This run uses the ASAP7 PDK with modified .lib files. The gates' delay, capacitance and power values were changed, so the results differ from those of the original ASAP7. The other PDK files (.lef, .gds, wire RC) are unchanged.

`config.mk`:
```
export PLATFORM = asap7
export DESIGN_NAME = uart_rx_pkt_ctrl_flat
export DESIGN_NICKNAME = d
export VERILOG_FILES = /design/src/rtl/uart_rx_pkt_ctrl_if.sv /design/src/rtl/uart_rx_pkt_ctrl.sv /design/src/flat_wrapper.sv
export SDC_FILE = /design/constraint.sdc
export NUM_CORES = 1
export LEC_CHECK = 0
export ABC_AREA = 0
export BUFFER_PORTS_ARGS = -buffer_cell BUFx2_ASAP7_75t_R
export CAP_MARGIN = 15
export CORE_UTILIZATION = 35
export CORNER = TC
export CTS_CLUSTER_SIZE = 14
export DETAILED_ROUTE_END_ITERATION = 7
export GPL_TIMING_DRIVEN = 0
export SETUP_SLACK_MARGIN = 50.0
export SLEW_MARGIN = 20
export SYNTH_ARGS = -nofsm -noshare
export SYNTH_HDL_FRONTEND = slang
export SYNTH_SLANG_ARGS = --single-unit
export TC_NLDM_LIB_FILES = /design/modified/asap7sc7p5t_AO_RVT_TT_nldm_211120.lib /design/modified/asap7sc7p5t_INVBUF_RVT_TT_nldm_220122.lib /design/modified/asap7sc7p5t_OA_RVT_TT_nldm_211120.lib /design/modified/asap7sc7p5t_SIMPLE_RVT_TT_nldm_211120.lib /design/modified/asap7sc7p5t_SEQ_RVT_TT_nldm_220123.lib
```
`constraint.sdc`:
```
# times in ps, capacitances in fF
create_clock -name clk -period 670 [get_ports clk]
set_clock_uncertainty 15 [all_clocks]
set_input_delay 100.5 -clock clk [delete_from_list [all_inputs] [get_ports clk]]
set_output_delay 100.5 -clock clk [all_outputs]
set_load 5 [all_outputs]
```
`src/rtl/uart_rx_pkt_ctrl_if.sv`:
```
// Bundles the receiver-side strobes and the packet-stream consumer port of uart_rx_pkt_ctrl.
// Optional statistics outputs appear when UART_PKT_STATS_EN is defined.
interface uart_rx_pkt_ctrl_if #(
  parameter int DEPTH = 64
);
  localparam int AW = $clog2(DEPTH);

  logic          rx_ready;
  logic [7:0]    rx_data;
  logic          rx_eop;
  logic [7:0]    m_data;
  logic          m_last;
  logic          m_valid;
  logic          m_ready;
  logic [AW:0]   pkt_count;
  logic          busy;
  logic          drop_pulse;
`ifdef UART_PKT_STATS_EN
  logic [15:0]   drop_count;
  logic [AW:0]   max_fill;
`endif

  // master: the environment (UART receiver plus packet consumer)
  modport master (
    output rx_ready, rx_data, rx_eop, m_ready,
    input  m_data, m_last, m_valid, pkt_count, busy, drop_pulse
`ifdef UART_PKT_STATS_EN
    , input drop_count, max_fill
`endif
  );

  // slave: the packet controller itself
  modport slave (
    input  rx_ready, rx_data, rx_eop, m_ready,
    output m_data, m_last, m_valid, pkt_count, busy, drop_pulse
`ifdef UART_PKT_STATS_EN
    , output drop_count, max_fill
`endif
  );
endinterface

```
`src/rtl/uart_rx_pkt_ctrl.sv`:
```
// Packet controller behind the UART receiver: commit/rollback byte FIFO exposing only whole packets.
// Define UART_PKT_STATS_EN to add the drop_count / max_fill statistics outputs.
module uart_rx_pkt_ctrl #(
  parameter int DEPTH   = 64,
  parameter int MAX_LEN = 32
) (
  input  logic                clk,
  input  logic                rst_n,
  uart_rx_pkt_ctrl_if.slave   bus
);
  localparam int AW = $clog2(DEPTH);
  localparam int LW = $clog2(MAX_LEN + 1);

  typedef enum logic [1:0] {S_IDLE, S_RECV, S_DROP} state_t;

  state_t        r_state;
  logic [8:0]    r_mem [DEPTH];
  logic [AW:0]   r_wr_ptr;
  logic [AW:0]   r_wr_cmt;
  logic [AW:0]   r_rd_ptr;
  logic [AW:0]   r_pkt_count;
  logic [7:0]    r_stg;
  logic [LW-1:0] r_len;
  logic          r_drop_pulse;

  logic [AW:0]   w_fill;
  logic          w_full;
  logic          w_valid;
  logic          w_pop;
  logic [8:0]    w_head;
  logic          w_wr_en;
  logic          w_wr_last;
  logic          w_commit;
  logic          w_drop;

  assign w_fill  = r_wr_ptr - r_rd_ptr;
  assign w_full  = (w_fill == (AW+1)'(DEPTH));
  assign w_valid = (r_rd_ptr != r_wr_cmt);
  assign w_head  = r_mem[r_rd_ptr[AW-1:0]];
  assign w_pop   = w_valid && bus.m_ready;

  // The staged byte is only written once the next event says whether it ends the packet.
  always_comb begin
    // NOTE: every output gets a default first so no path leaves a latch behind.
    w_wr_en   = 1'b0;
    w_wr_last = 1'b0;
    w_commit  = 1'b0;
    w_drop    = 1'b0;
    if (r_state == S_RECV) begin
      if (bus.rx_ready) begin
        if (r_len == LW'(MAX_LEN) || w_full) w_drop  = 1'b1;
        else                                 w_wr_en = 1'b1;
      end else if (bus.rx_eop) begin
        if (w_full) begin
          w_drop = 1'b1;
        end else begin
          w_wr_en   = 1'b1;
          w_wr_last = 1'b1;
          w_commit  = 1'b1;
        end
      end
    end
  end

  // NOTE: storage has no reset; pointers alone define which entries hold data.
  always_ff @(posedge clk) begin
    if (w_wr_en) r_mem[r_wr_ptr[AW-1:0]] <= {w_wr_last, r_stg};
  end

  always_ff @(posedge clk or negedge rst_n) begin
    if (!rst_n) begin
      r_state      <= S_IDLE;
      r_wr_ptr     <= '0;
      r_wr_cmt     <= '0;
      r_rd_ptr     <= '0;
      r_pkt_count  <= '0;
      r_stg        <= '0;
      r_len        <= '0;
      r_drop_pulse <= 1'b0;
    end else begin
      // NOTE: non-blocking assignments keep every register reading pre-edge values.
      r_drop_pulse <= w_drop;

      if (w_pop) r_rd_ptr <= r_rd_ptr + 1'b1;

      // A commit and a last-byte pop in the same cycle cancel out.
      if (w_commit && !(w_pop && w_head[8]))      r_pkt_count <= r_pkt_count + 1'b1;
      else if (!w_commit && w_pop && w_head[8])   r_pkt_count <= r_pkt_count - 1'b1;

      if (w_drop)       r_wr_ptr <= r_wr_cmt;
      else if (w_wr_en) r_wr_ptr <= r_wr_ptr + 1'b1;

      if (w_commit) r_wr_cmt <= r_wr_ptr + 1'b1;

      case (r_state)
        S_IDLE: begin
          if (bus.rx_ready) begin
            r_stg   <= bus.rx_data;
            r_len   <= LW'(1);
            r_state <= S_RECV;
          end
        end
        S_RECV: begin
          if (bus.rx_ready) begin
            if (w_drop) begin
              r_state <= S_DROP;
            end else begin
              r_stg <= bus.rx_data;
              r_len <= r_len + 1'b1;
            end
          end else if (bus.rx_eop) begin
            r_state <= S_IDLE;
          end
        end
        S_DROP: begin
          if (bus.rx_eop) r_state <= S_IDLE;
        end
        default: r_state <= S_IDLE;
      endcase
    end
  end

  assign bus.m_data     = w_head[7:0];
  assign bus.m_last     = w_head[8];
  assign bus.m_valid    = w_valid;
  assign bus.pkt_count  = r_pkt_count;
  assign bus.busy       = (r_state != S_IDLE);
  assign bus.drop_pulse = r_drop_pulse;

`ifdef UART_PKT_STATS_EN
  logic [15:0] r_drop_count;
  logic [AW:0] r_max_fill;

  always_ff @(posedge clk or negedge rst_n) begin
    if (!rst_n) begin
      r_drop_count <= '0;
      r_max_fill   <= '0;
    end else begin
      if (w_drop && r_drop_count != 16'hFFFF) r_drop_count <= r_drop_count + 1'b1;
      if (w_fill > r_max_fill)                r_max_fill   <= w_fill;
    end
  end

  assign bus.drop_count = r_drop_count;
  assign bus.max_fill   = r_max_fill;
`endif
endmodule

```
`src/flat_wrapper.sv`:
```
// flat-port wrapper written by rule: the top's interface ports become plain ports
module uart_rx_pkt_ctrl_flat 
#(
  parameter int DEPTH   = 64,
  parameter int MAX_LEN = 32
)
  (clk, rst_n, bus_rx_ready, bus_rx_data, bus_rx_eop, bus_m_ready, bus_m_data, bus_m_last, bus_m_valid, bus_pkt_count, bus_busy, bus_drop_pulse);
  uart_rx_pkt_ctrl_if #(.DEPTH(DEPTH)) bus_i ();
  input  logic clk;
  input  logic rst_n;
  input wire logic [$bits(bus_i.rx_ready)-1:0] bus_rx_ready;
  input wire logic [$bits(bus_i.rx_data)-1:0] bus_rx_data;
  input wire logic [$bits(bus_i.rx_eop)-1:0] bus_rx_eop;
  input wire logic [$bits(bus_i.m_ready)-1:0] bus_m_ready;
  output wire logic [$bits(bus_i.m_data)-1:0] bus_m_data;
  output wire logic [$bits(bus_i.m_last)-1:0] bus_m_last;
  output wire logic [$bits(bus_i.m_valid)-1:0] bus_m_valid;
  output wire logic [$bits(bus_i.pkt_count)-1:0] bus_pkt_count;
  output wire logic [$bits(bus_i.busy)-1:0] bus_busy;
  output wire logic [$bits(bus_i.drop_pulse)-1:0] bus_drop_pulse;
  assign bus_i.rx_ready = bus_rx_ready;
  assign bus_i.rx_data = bus_rx_data;
  assign bus_i.rx_eop = bus_rx_eop;
  assign bus_i.m_ready = bus_m_ready;
  assign bus_m_data = bus_i.m_data;
  assign bus_m_last = bus_i.m_last;
  assign bus_m_valid = bus_i.m_valid;
  assign bus_pkt_count = bus_i.pkt_count;
  assign bus_busy = bus_i.busy;
  assign bus_drop_pulse = bus_i.drop_pulse;
  uart_rx_pkt_ctrl #(.DEPTH(DEPTH), .MAX_LEN(MAX_LEN)) u_core (.clk(clk), .rst_n(rst_n), .bus(bus_i));
endmodule
```
`asap7_excerpts/config.mk`:
```
# Some lines of asap7/config.mk
# A value set with ?= is a default, which the design's own settings replace.
export DONT_USE_CELLS          = *x1p*_ASAP7* *xp*_ASAP7*
export DONT_USE_CELLS          += SDF* ICG*
export PLACE_DENSITY ?= 0.60
export MIN_ROUTING_LAYER       ?= M2
export MIN_CLK_ROUTING_LAYER   ?= M4
export MAX_ROUTING_LAYER       ?= M7
```
`asap7_excerpts/tech.lef`:
```
# Some lines of asap7/lef/asap7_tech_1x_201209.lef
LAYER M1
  TYPE ROUTING ;
  DIRECTION VERTICAL ;
  PITCH 0.036 ;
  WIDTH 0.018 ;
END M1
LAYER M2
  TYPE ROUTING ;
  DIRECTION HORIZONTAL ;
  WIDTH 0.018 ;
  PITCH 0.045 0.036 ;
END M2
LAYER M3
  TYPE ROUTING ;
  DIRECTION VERTICAL ;
  PITCH 0.036 ;
  WIDTH 0.018 ;
END M3
LAYER M4
  TYPE ROUTING ;
  DIRECTION HORIZONTAL ;
  PITCH 0.048 ;
  WIDTH 0.024 ;
END M4
LAYER M5
  TYPE ROUTING ;
  DIRECTION VERTICAL ;
  PITCH 0.048 ;
  WIDTH 0.024 ;
END M5
LAYER M6
  TYPE ROUTING ;
  DIRECTION HORIZONTAL ;
  PITCH 0.064 ;
  WIDTH 0.032 ;
END M6
LAYER M7
  TYPE ROUTING ;
  DIRECTION VERTICAL ;
  PITCH 0.064 ;
  WIDTH 0.032 ;
  TYPE ROUTING ;
  DIRECTION VERTICAL ;
END M7
# Some lines of asap7/lef/asap7sc7p5t_28_R_1x_220121a.lef
SITE asap7sc7p5t
  CLASS CORE ;
  SIZE 0.054 BY 0.270 ;
END asap7sc7p5t
```
`asap7_excerpts/setRC.tcl`:
```
# Some lines of asap7/setRC.tcl
# Resistance in kohm and capacitance in fF, per um of wire. Final timing uses extracted values instead.
set_layer_rc -layer M2 -resistance 4.62311E-02 -capacitance 1.84542E-01
set_layer_rc -layer M3 -resistance 3.63251E-02 -capacitance 1.53955E-01
set_layer_rc -layer M4 -resistance 2.03083E-02 -capacitance 1.89434E-01
set_layer_rc -layer M5 -resistance 1.93005E-02 -capacitance 1.71593E-01
set_layer_rc -layer M6 -resistance 1.18619E-02 -capacitance 1.76146E-01
set_layer_rc -layer M7 -resistance 1.25311E-02 -capacitance 1.47030E-01
set_wire_rc -signal -resistance 3.23151E-02 -capacitance 1.73323E-01
set_wire_rc -clock -resistance 5.13971E-02 -capacitance 1.44549E-01
```
`asap7_excerpts/modified/cells.lib`:
```
/* modified .lib (not the original values) */
/* Excerpt of the modified library that the flow read. Cells: for some kinds of gate, the type with
   the most total area after synthesis of run 1. It also covers part of the worst setup path after
   synthesis of run 1. Some of that path's arcs have their delay table, with only the index points
   near the path's slews and loads. Of an arc's conditions, only those that set its delay on the
   path are kept. The other tables are samples, cut to their first index points. All files have the
   units and conditions of the first. Everything else is left out. */
/* /design/modified/asap7sc7p5t_AO_RVT_TT_nldm_211120.lib (modified) */
library (asap7sc7p5t_AO_RVT_TT_nldm_211120) {
  delay_model : table_lookup;
  capacitive_load_unit (1,ff);
  leakage_power_unit : "1pW";
  time_unit : "1ps";
  voltage_unit : "1V";
  nom_voltage : 0.7;
  lu_table_template (delay_template_7x7_x1) {
    variable_1 : input_net_transition;
    variable_2 : total_output_net_capacitance;
  }
  power_lut_template (power_template_7x7_x1) {
    variable_1 : input_transition_time;
    variable_2 : total_output_net_capacitance;
  }
  cell (AO21x1_ASAP7_75t_R) {
    area : 0.08748;
    pin (Y) {
      direction : output;
      function : "(A1 * A2) + (B)";
      max_capacitance : 46.08;
      timing () {
        related_pin : "A1";
        timing_sense : positive_unate;
        timing_type : combinational;
        cell_fall (delay_template_7x7_x1) {
          index_1 ("5, 10, 20");
          index_2 ("0.72, 1.44");
          values ( \
            "29.3576, 33.8839", \
            "31.5411, 36.0732", \
            "36.3967, 40.9112" \
          );
        }
      }
    }
    pin (A1) {
      direction : input;
      capacitance : 0.517103;
    }
    pin (A2) {
      direction : input;
      capacitance : 0.530119;
    }
    pin (B) {
      direction : input;
      capacitance : 0.530785;
    }
  }
  cell (AOI21x1_ASAP7_75t_R) {
    area : 0.11664;
    leakage_power () {
      value : 126.959;
    }
    pin (Y) {
      direction : output;
      function : "(!A1 * !B) + (!A2 * !B)";
      max_capacitance : 23.04;
      internal_power () {
        related_pin : "B";
        when : "(!A1 * !A2)";
        rise_power (power_template_7x7_x1) {
          index_1 ("5, 10");
          index_2 ("0.36, 0.72, 1.44");
          values ( \
            "0.243511, 0.2473, 0.251923", \
            "0.237996, 0.242708, 0.246972" \
          );
        }
      }
    }
    pin (A1) {
      direction : input;
      capacitance : 1.03464;
    }
    pin (A2) {
      direction : input;
      capacitance : 0.895859;
    }
    pin (B) {
      direction : input;
      capacitance : 1.05496;
    }
  }
}
/* /design/modified/asap7sc7p5t_INVBUF_RVT_TT_nldm_220122.lib (modified) */
library (asap7sc7p5t_INVBUF_RVT_TT_nldm_211120) {
  lu_table_template (delay_template_7x7_x1) {
    variable_1 : input_net_transition;
    variable_2 : total_output_net_capacitance;
  }
  cell (BUFx2_ASAP7_75t_R) {
    area : 0.0729;
    leakage_power () {
      value : 132.333;
    }
    pin (Y) {
      direction : output;
      function : "A";
      max_capacitance : 92.16;
    }
    pin (A) {
      direction : input;
      capacitance : 0.395366;
    }
  }
  cell (BUFx3_ASAP7_75t_R) {
    area : 0.08748;
    pin (Y) {
      direction : output;
      function : "A";
      max_capacitance : 92.16;
      timing () {
        related_pin : "A";
        timing_sense : positive_unate;
        timing_type : combinational;
        cell_fall (delay_template_7x7_x1) {
          index_1 ("20, 40, 80");
          index_2 ("2.88, 5.76");
          values ( \
            "20.8433, 24.0566", \
            "26.2795, 29.5994", \
            "33.8045, 37.3181" \
          );
        }
      }
    }
    pin (A) {
      direction : input;
      capacitance : 0.465897;
    }
  }
  cell (INVx1_ASAP7_75t_R) {
    area : 0.04374;
    leakage_power () {
      value : 65.4833;
    }
    pin (Y) {
      direction : output;
      function : "!A";
      max_capacitance : 46.08;
      timing () {
        related_pin : "A";
        timing_sense : negative_unate;
        timing_type : combinational;
        cell_fall (delay_template_7x7_x1) {
          index_1 ("10, 20, 40, 80");
          index_2 ("2.88, 5.76, 11.52");
          values ( \
            "13.6499, 22.2173, 39.3401", \
            "16.9296, 25.4812, 42.6871", \
            "22.6165, 32.2451, 49.3626", \
            "30.5409, 43.3711, 62.5933" \
          );
        }
      }
    }
    pin (A) {
      direction : input;
      capacitance : 0.502142;
    }
  }
}
/* /design/modified/asap7sc7p5t_OA_RVT_TT_nldm_211120.lib (modified) */
library (asap7sc7p5t_OA_RVT_TT_nldm_211120) {
  lu_table_template (delay_template_7x7_x1) {
    variable_1 : input_net_transition;
    variable_2 : total_output_net_capacitance;
  }
  cell (OA211x2_ASAP7_75t_R) {
    area : 0.11664;
    leakage_power () {
      value : 190.135;
    }
    pin (Y) {
      direction : output;
      function : "(A1 * B * C) + (A2 * B * C)";
      max_capacitance : 92.16;
      timing () {
        related_pin : "C";
        timing_sense : positive_unate;
        timing_type : combinational;
        when : "(A1 * A2 * B)";
        cell_fall (delay_template_7x7_x1) {
          index_1 ("10, 20");
          index_2 ("1.44, 2.88, 5.76");
          values ( \
            "55.2665, 61.0988, 70.3081", \
            "60.2087, 66.0347, 75.2013" \
          );
        }
      }
    }
    pin (A1) {
      direction : input;
      capacitance : 0.400235;
    }
    pin (A2) {
      direction : input;
      capacitance : 0.423865;
    }
    pin (B) {
      direction : input;
      capacitance : 0.322926;
    }
    pin (C) {
      direction : input;
      capacitance : 0.331652;
    }
  }
}
/* /design/modified/asap7sc7p5t_SIMPLE_RVT_TT_nldm_211120.lib (modified) */
library (asap7sc7p5t_SIMPLE_RVT_TT_nldm_211120) {
  lu_table_template (delay_template_7x7_x1) {
    variable_1 : input_net_transition;
    variable_2 : total_output_net_capacitance;
  }
  power_lut_template (power_template_7x7_x1) {
    variable_1 : input_transition_time;
    variable_2 : total_output_net_capacitance;
  }
  cell (AND3x1_ASAP7_75t_R) {
    area : 0.08748;
    leakage_power () {
      value : 142.072;
    }
    pin (Y) {
      direction : output;
      function : "(A * B * C)";
      max_capacitance : 46.08;
      internal_power () {
        related_pin : "C";
        rise_power (power_template_7x7_x1) {
          index_1 ("5, 10, 20");
          index_2 ("0.72, 1.44");
          values ( \
            "0.105765, 0.110378", \
            "0.102287, 0.106689", \
            "0.0971594, 0.101153" \
          );
        }
      }
    }
    pin (A) {
      direction : input;
      capacitance : 0.489497;
    }
    pin (B) {
      direction : input;
      capacitance : 0.459002;
    }
    pin (C) {
      direction : input;
      capacitance : 0.458401;
    }
  }
  cell (AND5x1_ASAP7_75t_R) {
    area : 0.11664;
    pin (Y) {
      direction : output;
      function : "(A * B * C * D * E)";
      max_capacitance : 368.64;
      timing () {
        related_pin : "E";
        timing_sense : positive_unate;
        timing_type : combinational;
        cell_rise (delay_template_7x7_x1) {
          index_1 ("10, 20, 40");
          index_2 ("5.76, 11.52");
          values ( \
            "52.3744, 72.3857", \
            "53.7271, 73.7318", \
            "55.8969, 75.9173" \
          );
        }
      }
    }
    pin (A) {
      direction : input;
      capacitance : 0.427827;
    }
    pin (B) {
      direction : input;
      capacitance : 0.388159;
    }
    pin (C) {
      direction : input;
      capacitance : 0.387389;
    }
    pin (D) {
      direction : input;
      capacitance : 0.388584;
    }
    pin (E) {
      direction : input;
      capacitance : 0.41917;
    }
  }
  cell (FAx1_ASAP7_75t_R) {
    area : 0.20412;
    leakage_power () {
      value : 201.58;
    }
    pin (CON) {
      direction : output;
      function : "(!A * !B) + (!A * !CI) + (!B * !CI)";
      max_capacitance : 46.08;
      timing () {
        related_pin : "CI";
        timing_sense : negative_unate;
        timing_type : combinational;
        when : "(A * !B)";
        cell_fall (delay_template_7x7_x1) {
          index_1 ("10, 20, 40");
          index_2 ("1.44, 2.88, 5.76");
          values ( \
            "27.2922, 38.7112, 61.3541", \
            "31.5508, 43.0985, 65.6082", \
            "40.3633, 51.9028, 74.684" \
          );
        }
      }
    }
    pin (SN) {
      direction : output;
      function : "(A * B * !CI) + (A * !B * CI) + (!A * B * CI) + (!A * !B * !CI)";
      max_capacitance : 46.08;
    }
    pin (A) {
      direction : input;
      capacitance : 1.75388;
    }
    pin (B) {
      direction : input;
      capacitance : 1.91684;
    }
    pin (CI) {
      direction : input;
      capacitance : 1.43468;
    }
  }
  cell (NAND2x1_ASAP7_75t_R) {
    area : 0.08748;
    leakage_power () {
      value : 98.5343;
    }
    pin (Y) {
      direction : output;
      function : "(!A) + (!B)";
      max_capacitance : 46.08;
      timing () {
        related_pin : "A";
        timing_sense : negative_unate;
        timing_type : combinational;
        cell_rise (delay_template_7x7_x1) {
          index_1 ("5, 10, 20");
          index_2 ("0.72, 1.44");
          values ( \
            "10.1696, 13.0745", \
            "11.8506, 14.8509", \
            "15.4357, 18.3794" \
          );
        }
      }
    }
    pin (A) {
      direction : input;
      capacitance : 0.861459;
    }
    pin (B) {
      direction : input;
      capacitance : 0.861588;
    }
  }
  cell (NOR2x1_ASAP7_75t_R) {
    area : 0.08748;
    leakage_power () {
      value : 73.0359;
    }
    pin (Y) {
      direction : output;
      function : "(!A * !B)";
      max_capacitance : 46.08;
    }
    pin (A) {
      direction : input;
      capacitance : 0.801088;
    }
    pin (B) {
      direction : input;
      capacitance : 0.813744;
    }
  }
  cell (NOR2x2_ASAP7_75t_R) {
    area : 0.1458;
    pin (Y) {
      direction : output;
      function : "(!A * !B)";
      max_capacitance : 92.16;
      timing () {
        related_pin : "B";
        timing_sense : negative_unate;
        timing_type : combinational;
        cell_rise (delay_template_7x7_x1) {
          index_1 ("10, 20, 40");
          index_2 ("1.44, 2.88, 5.76");
          values ( \
            "12.1659, 15.8343, 22.939", \
            "15.2867, 19.6923, 26.7989", \
            "19.4619, 25.2097, 34.3773" \
          );
        }
      }
    }
    pin (A) {
      direction : input;
      capacitance : 1.54463;
    }
    pin (B) {
      direction : input;
      capacitance : 1.64066;
    }
  }
  cell (OR3x1_ASAP7_75t_R) {
    area : 0.08748;
    leakage_power () {
      value : 164.973;
    }
    pin (Y) {
      direction : output;
      function : "(A) + (B) + (C)";
      max_capacitance : 46.08;
      timing () {
        related_pin : "A";
        timing_sense : positive_unate;
        timing_type : combinational;
        cell_rise (delay_template_7x7_x1) {
          index_1 ("5, 10");
          index_2 ("0.72, 1.44");
          values ( \
            "19.1588, 23.5656", \
            "21.5718, 25.9703" \
          );
        }
      }
    }
    pin (A) {
      direction : input;
      capacitance : 0.396311;
    }
    pin (B) {
      direction : input;
      capacitance : 0.370552;
    }
    pin (C) {
      direction : input;
      capacitance : 0.370743;
    }
  }
  cell (TIEHIx1_ASAP7_75t_R) {
    area : 0.04374;
    leakage_power () {
      value : 1.34155;
    }
    pin (H) {
      direction : output;
      function : "1";
    }
  }
  cell (XNOR2x2_ASAP7_75t_R) {
    area : 0.16038;
    leakage_power () {
      value : 309.863;
    }
    pin (Y) {
      direction : output;
      function : "(A * B) + (!A * !B)";
      max_capacitance : 92.16;
      timing () {
        related_pin : "B";
        timing_sense : negative_unate;
        timing_type : combinational;
        when : "!A";
        cell_fall (delay_template_7x7_x1) {
          index_1 ("10, 20, 40");
          index_2 ("1.44, 2.88");
          values ( \
            "32.0518, 35.3102", \
            "34.4144, 37.6947", \
            "37.9456, 41.2216" \
          );
        }
      }
    }
    pin (A) {
      direction : input;
      capacitance : 0.739218;
    }
    pin (B) {
      direction : input;
      capacitance : 0.714664;
    }
  }
}
/* /design/modified/asap7sc7p5t_SEQ_RVT_TT_nldm_220123.lib (modified) */
library (asap7sc7p5t_SEQ_RVT_TT_nldm_220123) {
  lu_table_template (delay_template_7x7) {
    variable_1 : input_net_transition;
    variable_2 : total_output_net_capacitance;
  }
  power_lut_template (passive_power_template_7x1) {
    variable_1 : input_transition_time;
  }
  cell (DFFASRHQNx1_ASAP7_75t_R) {
    area : 0.37908;
    pin (QN) {
      direction : output;
      function : "IQN";
      max_capacitance : 46.08;
      timing () {
        related_pin : "CLK";
        timing_sense : non_unate;
        timing_type : rising_edge;
        cell_rise (delay_template_7x7) {
          index_1 ("5, 10");
          index_2 ("0.72, 1.44, 2.88");
          values ( \
            "45.1317, 49.6959, 57.2014", \
            "46.6494, 51.2121, 58.7228" \
          );
        }
      }
    }
    pin (CLK) {
      direction : input;
      capacitance : 0.310142;
    }
    pin (D) {
      direction : input;
      capacitance : 0.376325;
    }
    pin (RESETN) {
      direction : input;
      capacitance : 0.495659;
    }
    pin (SETN) {
      direction : input;
      capacitance : 0.723232;
    }
    ff (IQN,IQNN) {
      clear : "!SETN";
      clocked_on : "CLK";
      next_state : "!D";
      preset : "!RESETN";
    }
  }
  cell (DFFHQNx1_ASAP7_75t_R) {
    area : 0.2916;
    leakage_power () {
      value : 303.253;
    }
    pin (QN) {
      direction : output;
      function : "IQN";
      max_capacitance : 46.08;
    }
    pin (CLK) {
      direction : input;
      capacitance : 0.318073;
      internal_power () {
        when : "(!D * !QN)";
        fall_power (passive_power_template_7x1) {
          index_1 ("5, 10, 20");
          values ( \
            "0.436116, 0.433508, 0.429025" \
          );
        }
      }
    }
    pin (D) {
      direction : input;
      capacitance : 0.374411;
    }
    ff (IQN,IQNN) {
      clocked_on : "CLK";
      next_state : "!D";
    }
  }
}
```
The following results are with the modified .lib, not the original.
Yosys cells after proc, flatten, opt, wreduce, memory -nomap -nowiden. Memory sizes are Yosys's and may differ from the RTL's. Cells that the tools add are included.

Eq/ne operators: 9. Reductions and logical operators: 15. Multiplexer cells: 31. $add $sub $neg: 6.

Operator list (number): 2-to-1 mux 7 bit (4); 2-to-1 mux 8 bit (3); adder 7 x 1 -> 7 bit, second input constant (3); 2-to-1 mux 6 bit (3); one-hot mux 8 bit (2 select lines) (1); 2-to-1 mux 1 bit (14); one-hot mux 6 bit (2 select lines) (1); 2-to-1 mux 2 bit (4); nonzero test 2 bit (4); == test 7 bit, second input constant (1); != test 7 bit (1); subtractor 7 x 1 -> 7 bit, second input constant (1); subtractor 7 bit (1); adder 6 x 1 -> 6 bit, second input constant (1); == test 6 bit, second input constant (1); != test 2 bit, second input constant (3); one-hot mux 2 bit (3 select lines) (1); logical AND 1 bit (5); AND reduction 4 bit (1); != test 3 x 2 -> 1 bit, second input constant (1); == test 2 x 1 -> 1 bit, second input constant (1); == test 2 bit, second input constant (1); zero test 1 bit (2); zero test 2 bit (1); other kinds (2) (2).

Output and inout port bits: 19. Memories: 1. Memory bits (writable): 576. Input bits: 13. Bits in registers: 45. Logic and storage cells: 70.

Memory list: u_core.r_mem (words 64, bits a word 9, read ports 1, clocked after memory_dff 0, wr ports 1, RTL line uart_rx_pkt_ctrl.sv:17) `logic [8:0] r_mem [DEPTH];`.

Logic depth before layout (Yosys ltp). Gate-level depths: netlist of run 1.

Word-level depth: 11. Gate-level depth with buffers: 14. Depth with buffers taken out: 12.

Worst setup path after synthesis of run 1. Ideal clock, no wire load.

Path type: register to register. Start point: register u_core.r_rd_ptr[1]. End point: register u_core.r_pkt_count[6] (netlist: u_core.bus.pkt_count[6]). Path buffers: 1. Setup time: 7.1 ps. Stages on the path, launching flop included: 14. Period minus slack after synthesis: 513.3 ps. Data required time: 647.9 ps. Slack: 156.7 ps. Data arrival time: 491.2 ps. Cell sequence: DFFASRHQNx1 INVx1 BUFx3 OA211x2 OA33x2 AO21x1 AND5x1 NOR2x2 FAx1 INVx1 AND3x1 AND5x1 AO31x2 XNOR2x2.

Cells in the longest elaborated chain, start to end: 10. Elaborated cells on any way between the ends: 17. Those cells by class: add/sub (1); eq/ne (2); mux (5); reduce/logical (8); memory (1).

Ends and longest elaborated chain: start, declared (RTL line uart_rx_pkt_ctrl.sv:20) `logic [AW:0] r_rd_ptr;`; start signal, assigned (RTL line uart_rx_pkt_ctrl.sv:84) `if (w_pop) r_rd_ptr <= r_rd_ptr + 1'b1;`; subtractor 7 bit (RTL line uart_rx_pkt_ctrl.sv:36) `assign w_fill = r_wr_ptr - r_rd_ptr;`; == test 7 bit (RTL line uart_rx_pkt_ctrl.sv:37) `assign w_full = (w_fill == (AW+1)'(DEPTH));`; 2-to-1 mux 1 bit (RTL line uart_rx_pkt_ctrl.sv:54) `if (w_full) begin`; 2-to-1 mux 1 bit (RTL line uart_rx_pkt_ctrl.sv:53) `end else if (bus.rx_eop) begin`; 2-to-1 mux 1 bit (RTL line uart_rx_pkt_ctrl.sv:50) `if (bus.rx_ready) begin`; 2-to-1 mux 1 bit (RTL line uart_rx_pkt_ctrl.sv:49) `if (r_state == S_RECV) begin`; zero test 1 bit (RTL line uart_rx_pkt_ctrl.sv:88) `else if (!w_commit && w_pop && w_head[8]) r_pkt_count <= r_pkt_count - 1'b1;`; logical AND 1 bit (2 in a row) (RTL line uart_rx_pkt_ctrl.sv:88); nonzero test 2 bit (no line); end signal, assigned (RTL line uart_rx_pkt_ctrl.sv:87) `if (w_commit && !(w_pop && w_head[8])) r_pkt_count <= r_pkt_count + 1'b1;`; end signal, assigned (RTL line uart_rx_pkt_ctrl.sv:88); end, declared (RTL line uart_rx_pkt_ctrl.sv:21) `logic [AW:0] r_pkt_count;`.

Parallel ways exist; a longest one is shown, timed or not. A chain may end at the register's enable or synchronous reset.

Worst setup path after layout of run 1.
Start point: register u_core.r_rd_ptr[2]. End point: output bus_m_data[4].

Cells in the longest elaborated chain, start to end: 1.

Ends and longest elaborated chain: memory read (64 x 9 bit); end, declared (RTL line flat_wrapper.sv:15) `output wire logic [$bits(bus_i.m_data)-1:0] bus_m_data;`.

No other way between the ends.

Cells and area after synthesis of run 1, for the excerpt's cell types.
Cells by type: DFFHQNx1 (number 576, area of all instances 167.962 um2); AOI21x1 (number 420, area of all instances 48.989 um2); AND3x1 (number 492, area of all instances 43.040 um2); NAND2x1 (number 383, area of all instances 33.505 um2); OA211x2 (number 223, area of all instances 26.011 um2); BUFx2 (number 310, area of all instances 22.599 um2); DFFASRHQNx1 (number 45, area of all instances 17.059 um2); AO21x1 (number 176, area of all instances 15.396 um2); OR3x1 (number 138, area of all instances 12.072 um2); INVx1 (number 258, area of all instances 11.285 um2); XNOR2x2 (number 23, area of all instances 3.689 um2); BUFx3 (number 34, area of all instances 2.974 um2); NOR2x1 (number 27, area of all instances 2.362 um2); NOR2x2 (number 5, area of all instances 0.729 um2); AND5x1 (number 3, area of all instances 0.350 um2); FAx1 (number 1, area of all instances 0.204 um2); TIEHIx1 (number 1, area of all instances 0.044 um2); types not in the excerpt (16) (number 412, area of all instances 42.209 um2); all cells (number 3527, area of all instances 450.478 um2).

Cell delays on the worst setup path before layout of run 1. Ideal clock, no wire load.

Path type: register to register. Clock arrival at the launching flip-flop: 0.0 ps.

Arcs: DFFASRHQNx1 (timing arc CLK -> QN, edges rise -> rise, slew at the input 0.0 ps, output load 2.36 fF, cell delay 53.0 ps); INVx1 (timing arc A -> Y, edges rise -> fall, slew at the input 30.5 ps, output load 3.39 fF, cell delay 21.5 ps); BUFx3 (timing arc A -> Y, edges fall -> fall, slew at the input 26.3 ps, output load 3.39 fF, cell delay 23.1 ps); OA211x2 (timing arc C -> Y, edges fall -> fall, slew at the input 11.0 ps, output load 0.40 fF, cell delay 51.5 ps); OA33x2 (timing arc A2 -> Y, edges fall -> fall, slew at the input 17.2 ps, output load 0.51 fF, cell delay 57.9 ps); AO21x1 (timing arc A1 -> Y, edges fall -> fall, slew at the input 19.4 ps, output load 0.83 fF, cell delay 36.8 ps); AND5x1 (timing arc B -> Y, edges fall -> fall, slew at the input 15.9 ps, output load 3.70 fF, cell delay 28.5 ps); NOR2x2 (timing arc B -> Y, edges fall -> rise, slew at the input 24.5 ps, output load 5.58 fF, cell delay 28.0 ps); FAx1 (timing arc CI -> CON, edges rise -> fall, slew at the input 38.5 ps, output load 1.85 fF, cell delay 43.0 ps); INVx1 (timing arc A -> Y, edges fall -> rise, slew at the input 58.6 ps, output load 0.95 fF, cell delay 18.5 ps); AND3x1 (timing arc C -> Y, edges rise -> rise, slew at the input 21.1 ps, output load 1.54 fF, cell delay 25.8 ps); AND5x1 (timing arc E -> Y, edges rise -> rise, slew at the input 17.2 ps, output load 0.85 fF, cell delay 36.3 ps); AO31x2 (timing arc B -> Y, edges rise -> rise, slew at the input 15.3 ps, output load 0.71 fF, cell delay 36.4 ps); XNOR2x2 (timing arc B -> Y, edges rise -> fall, slew at the input 15.7 ps, output load 0.37 fF, cell delay 31.0 ps).

Data arrival time: 491.2 ps. Data required time: 647.9 ps. Slack: 156.7 ps.

The following results are with the modified .lib, not the original.
==> metrics, run 1 <==
Cell Rows 132; fill count 6196; routability congestion estimate 0.687; Tot GR Track Use 0.136; Clk Latency, worst-skew pair 83 ps; H-tree level count 2; DP Area 464 µm²; Die Ht 37.9 µm; ANT cells 0; most common cell after layout, fill and taps aside DFFHQNx1; post-synthesis adder-cell area fraction 0.000453; Pins Over Slew Limit 0; status finished, final reports clean; Worst Setup Slack, final 33.1 ps; first-pass GRT wire length 22.4 mm; Peak supply drop 3.05 mV; gate count after technology mapping 3527; busiest layer in global routing M2; Arr. time, crit path 521 ps; Overflow after GRT 0; period utilisation layout 0.951; complex-gate fraction of the synthesized area 0.259; DRT antenna net count 0; GRT M2 Usage 0.311; Slew @ Worst Pin 153 ps; Initial Util 0.353; critical-path maximum fanout 10; Die X 37.9 µm; WP data required 555 ps; Post-Syn Area per Cell 0.128 µm²; most frequent cells in the layout DFFHQNx1, AND3x1, AOI21x1, NAND2x1, BUFx2; vias in the first global route 29.6k; Yosys cell types 33; grt M4 use 0.0636; CTS tree built; Nets 3732; Core ar. 1280 µm²; Reg clk slew, reported paths 10 ps; Async SR Flop Fraction 0.0725; Finished Cell Area 497 µm²; hold-fix buffers at CTS 0; RSZ-0062 raised after global routing yes; drt wl/cell 4.21 µm; Hold Crit Class input pin to async pin; Most used DFF post-synth DFFHQNx1; M3 Use GR 0.257; depth of the most critical reg-to-reg path 15; num ports 32; Worst setup SP type flop; Syn Std Cell Area 450 µm²; number of synthesized register bits 621; XOR/XNOR Fraction of Synth Area 0.0110; CTS Buf Count 50; YS warnings 1; Port Buf Inserts 31; max-cap viol count 0; Power Total 5.34 mW; worst slack at placement 35.2 ps; post-synthesis sequential area ratio 0.411; crit end category primary output; WHS 18.9 ps; Slew HR 0.523; total number of vias 36.8k; critical path type flop to primary output; total wire length 17.1 mm; largest family of logic cells by synthesized area compound AO/OA/AOI/OAI gates; setup violators final 0; Clock Path Buffers 3; drt first pass iters 5; Lkg Pwr 553 nW; die area 1430 µm²; area grow syn2layout 10.2%; clk root buf BUFx8; CTS Sinks 621; largest net degree at the start of global routing 46; Fmax 1.57 GHz; total negative setup slack 0 ps; First DRT Iteration DRCs 902; post-synthesis simple-gate area fraction 0.235; routed vias/inst 9.07; share of layout cells above drive strength 1 0.299; Residual DRC 0; post-detail-place hpwl 11.8 mm; power per standard cell area 10700 nW/µm²; minimum clock period 637 ps; final hold vios 0
power breakdown:
part / internal [mW] / switching [mW]
clock: 0.436 / 0.332
sequential: 1.33 / 0.228
combinational: 1.41 / 1.60
total: 3.18 / 2.16
cell usage after synthesis (4+ instances only):
cell / n / area [µm²]
AOI21x1: 420 / 49.0
OAI21x1: 41 / 4.78
INVx1: 258 / 11.3
OA211x2: 223 / 26.0
OR2x2: 16 / 1.40
NOR2x1: 27 / 2.36
NAND2x2: 5 / 0.729
AO21x1: 176 / 15.4
NAND2x1: 383 / 33.5
OA33x2: 8 / 1.17
BUFx3: 34 / 2.97
DFFASRHQNx1: 45 / 17.1
OR4x1: 9 / 0.919
AND3x1: 492 / 43.0
AO32x1: 5 / 0.583
BUFx6f: 4 / 0.583
XOR2x2: 8 / 1.28
AND2x2: 118 / 10.3
XNOR2x2: 23 / 3.69
OA21x2: 186 / 19.0
AND4x1: 4 / 0.408
DFFHQNx1: 576 / 168
BUFx2: 310 / 22.6
OR3x1: 138 / 12.1
NOR2x2: 5 / 0.729
per-layer routing:
layer | routed length, µm | vias to the layer above | share of wire
M2 | 5990 | 20728 | 0.35
M6 | 90 | 8 | 0.0053
M1 | - | 12304 | -
M5 | 704 | 39 | 0.041
M3 | 7660 | 3349 | 0.45
M7 | 50 | - | 0.0029
M4 | 2580 | 398 | 0.15
final cells by class:
cell class                      instances  area (µm²)  area share
Multi-Input combinational cell       2296         228       0.459
Buffer                                351        34.6      0.0697
Timing Repair Buffer                   95        9.08      0.0183
Tap cell                              331        9.65      0.0194
Inverter                              258        11.3      0.0228
Clock buffer                           61        16.9      0.0339
Clock inverter                          1       0.117    0.000235
Sequential cell                       621         185       0.373
Tie cell                               45        1.97     0.00396
state kept, by name, summed over array words and instances (netlist names):
register	count
u_core.r_state	2
u_core.r_wr_cmt	7
u_core.r_mem	576
u_core.bus.drop_pulse	1
u_core.r_wr_ptr	7
u_core.r_len	6
u_core.r_rd_ptr	7
u_core.bus.pkt_count	7
u_core.r_stg	8
worst max-delay path: stages, from the launching register on:
cell and delay [ps]:
DFFASRHQNx1 65, BUFx2 38, BUFx2 38, BUFx2 44, OR3x1 62, AND3x4 31, OR3x1 51, AND3x2 25
OR2x2 37, BUFx3 17, BUFx6f 15
worst paths after layout:
kind | from | endpoint | slack, ps
max | u_core.r_rd_ptr[2] | bus_m_data[4] | 33
max reg2reg | u_core.r_rd_ptr[1] | u_core.bus.pkt_count[6] | 73
max in group asynchronous | rst_n | u_core.r_stg[6] | 574
min | rst_n | u_core.bus.pkt_count[3] | 19
min reg2reg | u_core.r_mem[34][1] | u_core.r_mem[34][1] | 35
min in group clk | u_core.r_mem[34][1] | u_core.r_mem[34][1] | 35
through the flow:
step / utilization / instances
floorplan: - / 3571
global placement: 0.364 / 3933
detailed placement: 0.364 / 3933
CTS: 0.385 / 4027
global route: 0.389 / 4059
finish: 0.389 / 4059
logic make-up (layout without fill, tap and decap cells):
group / Yosys count / count (layout)
simple gates: 1201 / 1201
compound gates: 1063 / 1063
flops: 621 / 621
buf+inv: 609 / 766
xor+xnor: 31 / 31
fa+ha+maj: 1 / 1
other cells: 1 / 45
repair_timing:
item	in CTS	in global routing
gates cloned	3	8
endpoints found under the setup margin	8	8
setup buffers	29	24
resized for setup	225	36
endpoints found under the hold margin	0	0
pin swaps	38	37
Note: power is estimated with default switching activity, not from simulation.
==> run 2, diff against run 1 <==
--- a/config.mk
+++ b/config.mk
@@ -7,8 +7,8 @@
 export LEC_CHECK = 0
 export ABC_AREA = 0
 export BUFFER_PORTS_ARGS = -buffer_cell BUFx2_ASAP7_75t_R
-export CAP_MARGIN = 15
-export CORE_UTILIZATION = 35
+export CAP_MARGIN = 20
+export CORE_UTILIZATION = 25
 export CORNER = TC
 export CTS_CLUSTER_SIZE = 14
 export DETAILED_ROUTE_END_ITERATION = 7
The following results are with the modified .lib, not the original.
==> metrics, run 2 (synthesized netlist as in run 1, its figures left out) <==
status finished, final reports clean; Power Total 5.22 mW (-2.2%); Hold Crit Class input pin to async pin; crit end category primary output; sequential power share 0.299 (+0.006); Nets 3708 (-0.64%); Core ar. 1790 µm² (+40%); routability congestion estimate 0.640 (-6.8%); Worst setup SP type flop; Tot GR Track Use 0.0969 (-0.0396); Crit path max-delay family simple AND/OR/NAND/NOR gates; RSZ-0062 raised after global routing yes; Multi-input gate area 228 µm² (about the same); Fmax 1.58 GHz (+0.95%); most frequent cells in the layout DFFHQNx1, AND3x1, AOI21x1, NAND2x1, BUFx2; sw frac 0.399 (-0.00483); Residual DRC 0 (unchanged); final hold vios 0 (unchanged); CP bufs+invs 7 (+2); crit path cell chain BUFx6f, INVx3, BUFx4f, BUFx12f, BUFx4f, OA211x2, OR3x1, AND3x1, OR3x1, AND3x2, OR2x2, BUFx2, BUFx2; num ports 32 (unchanged); period utilisation layout 0.942 (-0.00892); vias in the first global route 29.6k (-0.15%); Reg area 185 µm² (unchanged); hold-fix buffers at CTS 0 (unchanged); share of layout cells above drive strength 1 0.294 (-0.00527); critical path type flop to primary output; H-tree level count 2 (unchanged); drt wl/cell 4.02 µm (-4.5%); die area 1980 µm² (+38%); max-cap viol count 0 (unchanged); Pins Over Slew Limit 0 (unchanged); total negative setup slack 0 ps (unchanged); area grow syn2layout 9.95%; WP data required 555 ps (about the same); routed vias/inst 8.87 (-2.3%); Overflow after GRT 0 (unchanged); total wire length 16.4 mm (-3.7%); minimum clock period 631 ps (-5.98 ps); Lkg Pwr 549 nW (-0.78%); critical-path maximum fanout 10 (unchanged); most common cell after layout, fill and taps aside DFFHQNx1; Slew HR 0.538 (+0.0152); CTS tree built; Int Pwr 3.14 mW (-1.4%); Port Buf Inserts 31 (unchanged); setup violators final 0 (unchanged); Arr. time, crit path 515 ps (-6 ps); Die X 44.4 µm (+17%); ANT cells 0 (unchanged); Clk Latency, worst-skew pair 86 ps (+3 ps); critical path's largest stage delay 62 ps (-4 ps); CTS Buf Count 50 (unchanged); Die Ht 44.4 µm (+17%); Clock Path Buffers 3 (unchanged); first-pass GRT wire length 22.0 mm (-1.6%); Cell Rows 156 (+18%); max reg flops 576 (unchanged); total number of vias 36.3k (-1.4%); Reg clk slew, reported paths 10 ps (about the same); Peak supply drop 3.26 mV (+6.9%); DRT antenna net count 0 (unchanged); drt first pass iters 4 (-1); critical path's slowest cell OA211x2; First DRT Iteration DRCs 798 (-12%); post-detail-place hpwl 11.5 mm (-2.4%); Net Switching 2.08 mW (-3.4%); CTS Sinks 621 (unchanged); clk root buf BUFx8; Initial Util 0.252 (-0.101); fill count 7786 (+26%); power per standard cell area 10500 nW/µm² (-2.0%); Slew @ Worst Pin 148 ps (-4.85 ps); largest net degree at the start of global routing 46 (unchanged); combinational fraction of design power 0.558 (-0.006); clock share of power 0.143 (about the same)
-- run 2: path summary, 6_finish.rpt --
check / to / slack [ps] / cells after the start / startpoint
setup / recovery: bus_m_data[4] / 39 / 13 / u_core.r_rd_ptr[1]
hold / removal: u_core.bus.pkt_count[1] / 21 / 1 / rst_n
setup reg to reg: u_core.bus.pkt_count[6] / 69 / 15 / u_core.r_rd_ptr[1]
hold reg to reg: u_core.r_mem[48][0] / 35 / 1 / u_core.r_mem[48][0]
max in group asynchronous: u_core.r_rd_ptr[3] / 577 / 1 / rst_n
min in group clk: u_core.r_stg[7] / 35 / 2 / bus_rx_data[7]
-- run 2: worst reg2reg max path, delay by kind of cell (launching register included) --
| kind | cells | stage delay [ps] |
|---|---|---|
| DFF | 1 | 51 |
| and+or+nand+nor | 4 | 139 |
| adders and majority gates | 1 | 48 |
| buffers and inverters | 5 | 103 |
| AOI/OAI and AO/OA | 4 | 204 |
| xor gates and xnor gates | 1 | 32 |
-- run 2: area by class of cell --
type	instances	share of cell area
timing repair buffer	71	0.0140
clock inverter	2	0.000913
sequential	621	0.374
multi-input combinational	2296	0.460
tie	45	0.00397
tap	391	0.0230
buffer	351	0.0690
clock buffer	59	0.0327
inverter	258	0.0228
-- run 2: power groups by stage --
stage | Combinational [mW] | Clock [mW] | Sequential (mW)
6_report | 2.91 | 0.747 | 1.56
5_1_grt | 2.95 | 0.779 | 1.58
4_1_cts | 2.82 | 0.743 | 1.56
3_5_place_dp | 2.62 | 0 | 1.58
3_3_place_gp | 2.61 | 0 | 1.58
2_1_floorplan | 1.96 | 0 | 1.55
-- run 2: metrics by stage --
step	util	std cells	instance area [µm²]	hold slack (ps)	setup slack [ps]
floorplan	-	3571	452	33.6	157
global placement	0.261	3993	466	34.7	31.5
detailed placement	0.261	3993	466	35.7	32.5
CTS	0.277	4088	494	19.5	47.3
global route	0.277	4094	495	18.6	35.2
finish	0.277	4094	495	21.5	39.0
-- run 2: per-layer routing --
layer  GRT usage  wire length, µm  part of all wire  up-vias
M1             -                -                 -    12255
M2         0.225             5890              0.36    20405
M3         0.187             7550              0.46     3300
M4        0.0423             2490              0.15      319
M5        0.0205              477             0.029       12
M6     0.0000312               13           0.00079        6
M7       0.00112               22            0.0013        -
-- run 2: timing repair --
action,CTS,global route
resized for setup,240,10
gates cloned,8,1
endpoints found under the setup margin,8,8
setup buffers,26,5
pin swaps,39,19
==> run 3, diff against run 2 <==
==> constraint.sdc (replaced) <==
# times in ps, capacitances in fF
create_clock -name clk -period 670 [get_ports clk]
set_clock_uncertainty 15 [all_clocks]
set_input_delay 100.5 -clock clk [delete_from_list [all_inputs] [get_ports clk]]
set_output_delay 100.5 -clock clk [all_outputs]
set_load 1 [all_outputs]
The following results are with the modified .lib, not the original.
==> metrics, run 3 (synthesized netlist as in run 1, its figures left out) <==
routability congestion estimate 0.640 (unchanged); largest net degree at the start of global routing 46 (unchanged); total number of vias 36.3k (-0.039%); Die X 44.4 µm (unchanged); crit path cell chain BUFx6f, BUFx12f, BUFx12f, BUFx12f, BUFx6f, OA211x2, OR3x1, AND3x1, OR3x1, AND3x2, OR2x2, BUFx2, BUFx2; CTS Sinks 621 (unchanged); Hold Crit Class input pin to async pin; Reg clk slew, reported paths 10 ps (about the same); hold-fix buffers at CTS 0 (unchanged); sequential power share 0.303 (+0.004); most frequent cells in the layout DFFHQNx1, AND3x1, AOI21x1, NAND2x1, BUFx2; Residual DRC 0 (unchanged); Overflow after GRT 0 (unchanged); Fmax 1.58 GHz (about the same); Peak supply drop 3.27 mV (+0.42%); setup violators final 0 (unchanged); sw frac 0.395 (-0.00401); Clock Path Buffers 3 (unchanged); Cell Rows 156 (unchanged); share of layout cells above drive strength 1 0.293 (-0.00115); Arr. time, crit path 516 ps (about the same); CTS Buf Count 50 (unchanged); status finished, final reports clean; Worst Setup Slack, final 38.8 ps (-0.236 ps); Slew HR 0.544 (+0.00583); crit-path most repeated cell BUFx12f; Worst setup SP type flop; first-pass GRT wire length 21.9 mm (-0.30%); critical path's largest stage delay 54 ps (-8 ps); final hold vios 0 (unchanged); worst slack at placement 39.5 ps (+6.96 ps); RSZ-0062 raised after global routing yes; Die Ht 44.4 µm (unchanged); ANT cells 0 (unchanged); max-cap viol count 0 (unchanged); total negative setup slack 0 ps (unchanged); critical path's slowest cell DFFASRHQNx1; DP Area 466 µm² (unchanged); Power Total 5.15 mW (-1.2%); DR WL M4 2.50 mm (+0.68%); die area 1980 µm² (unchanged); routed vias/inst 8.88 (+0.11%); DRT antenna net count 0 (unchanged); clk root buf BUFx8; max reg flops 576 (unchanged); Nets 3702 (-0.16%); CTS tree built; drt wl/cell 4.01 µm (about the same); critical path type flop to primary output; Routed M2 length 5.85 mm (-0.68%); clock share of power 0.145 (+0.002); Int Pwr 3.12 mW (-0.56%); Clk Latency, worst-skew pair 84 ps (-2 ps); vias in the first global route 29.5k (-0.26%); critical-path maximum fanout 11 (+1); Core ar. 1790 µm² (unchanged); post-detail-place hpwl 11.5 mm (unchanged); period utilisation layout 0.942 (about the same); First DRT Iteration DRCs 888 (+11%); Lkg Pwr 547 nW (-0.32%); Tot GR Track Use 0.0966 (-0.000342); most common cell after layout, fill and taps aside DFFHQNx1; Finished Cell Area 494 µm² (-0.23%); Pins Over Slew Limit 0 (unchanged); num ports 32 (unchanged); minimum clock period 631 ps (+0.236 ps); H-tree level count 2 (unchanged); Port Buf Inserts 31 (unchanged); combinational fraction of design power 0.552 (-0.006); drt first pass iters 4 (unchanged); Net Switching 2.04 mW (-2.2%); total wire length 16.4 mm (-0.19%); highest routed layer M7; area grow syn2layout 9.69%; Initial Util 0.252 (unchanged); power per standard cell area 10400 nW/µm² (-0.99%); WP data required 555 ps (about the same); Slew @ Worst Pin 146 ps (-1.87 ps); crit end category primary output; DR WL M3 7.55 mm (about the same)
run 3: path summary, 6_finish.rpt:
path                                      from                 endpoint  slack (ps)  depth (start not counted)
min reg2reg                u_core.r_mem[48][0]      u_core.r_mem[48][0]          35                          1
max in group asynchronous                rst_n          u_core.r_stg[2]         578                          1
max reg2reg                 u_core.r_rd_ptr[1]  u_core.bus.pkt_count[6]          72                         15
max                         u_core.r_rd_ptr[0]            bus_m_data[4]          39                         13
min                                      rst_n  u_core.bus.pkt_count[1]          22                          1
min in group clk           u_core.r_mem[48][0]      u_core.r_mem[48][0]          35                          1
run 3: power groups by stage:
stage | Clock, mW | Sequential (mW) | Combinational, mW
floorplan | 0 | 1.55 | 1.92
global placement | 0 | 1.58 | 2.57
detailed placement | 0 | 1.58 | 2.58
CTS | 0.743 | 1.56 | 2.75
global route | 0.779 | 1.58 | 2.89
finish | 0.748 | 1.56 | 2.85
run 3: repair_timing:
action                     CTS  global route
setup buffers               21             6
hold endpoints to repair     0             0
setup endpoints to repair    8             8
pin swaps                   33            25
gates resized for setup    209            24
gates cloned                 6             1
run 3: through the flow:
stage / std cells / util / hold WS (ps)
after global routing: 4088 / 0.277 / 18.6
after floorplan: 3571 / - / 33.6
final: 4088 / 0.277 / 22.1
after detailed placement: 3993 / 0.261 / 35.7
after global placement: 3993 / 0.261 / 34.7
after CTS: 4081 / 0.276 / 19.5
run 3: layer usage:
metal / vias to the layer above / global-route usage
M1: 12243 / -
M2: 20409 / 0.224
M3: 3287 / 0.187
M4: 328 / 0.0412
M5: 12 / 0.0199
M6: 4 / 0.0000312
M7: - / 0.00112
run 3: cell type report:
cell class,instances,area [µm²]
Buffer,351,33.5
Clock buffer,59,16.2
Clock inverter,2,0.452
Fill cell,7773,1290
Inverter,258,11.3
Multi-Input combinational cell,2296,228
Sequential cell,621,185
Tap cell,391,11.4
Tie cell,45,1.97
Timing Repair Buffer,65,6.42
run 3: critical path: cells and delay by family, from the launching register on:
kind            cells  cell delay (ps)
flops               1               54
simple gates        5              176
buf+inv             7              132
compound gates      1               51
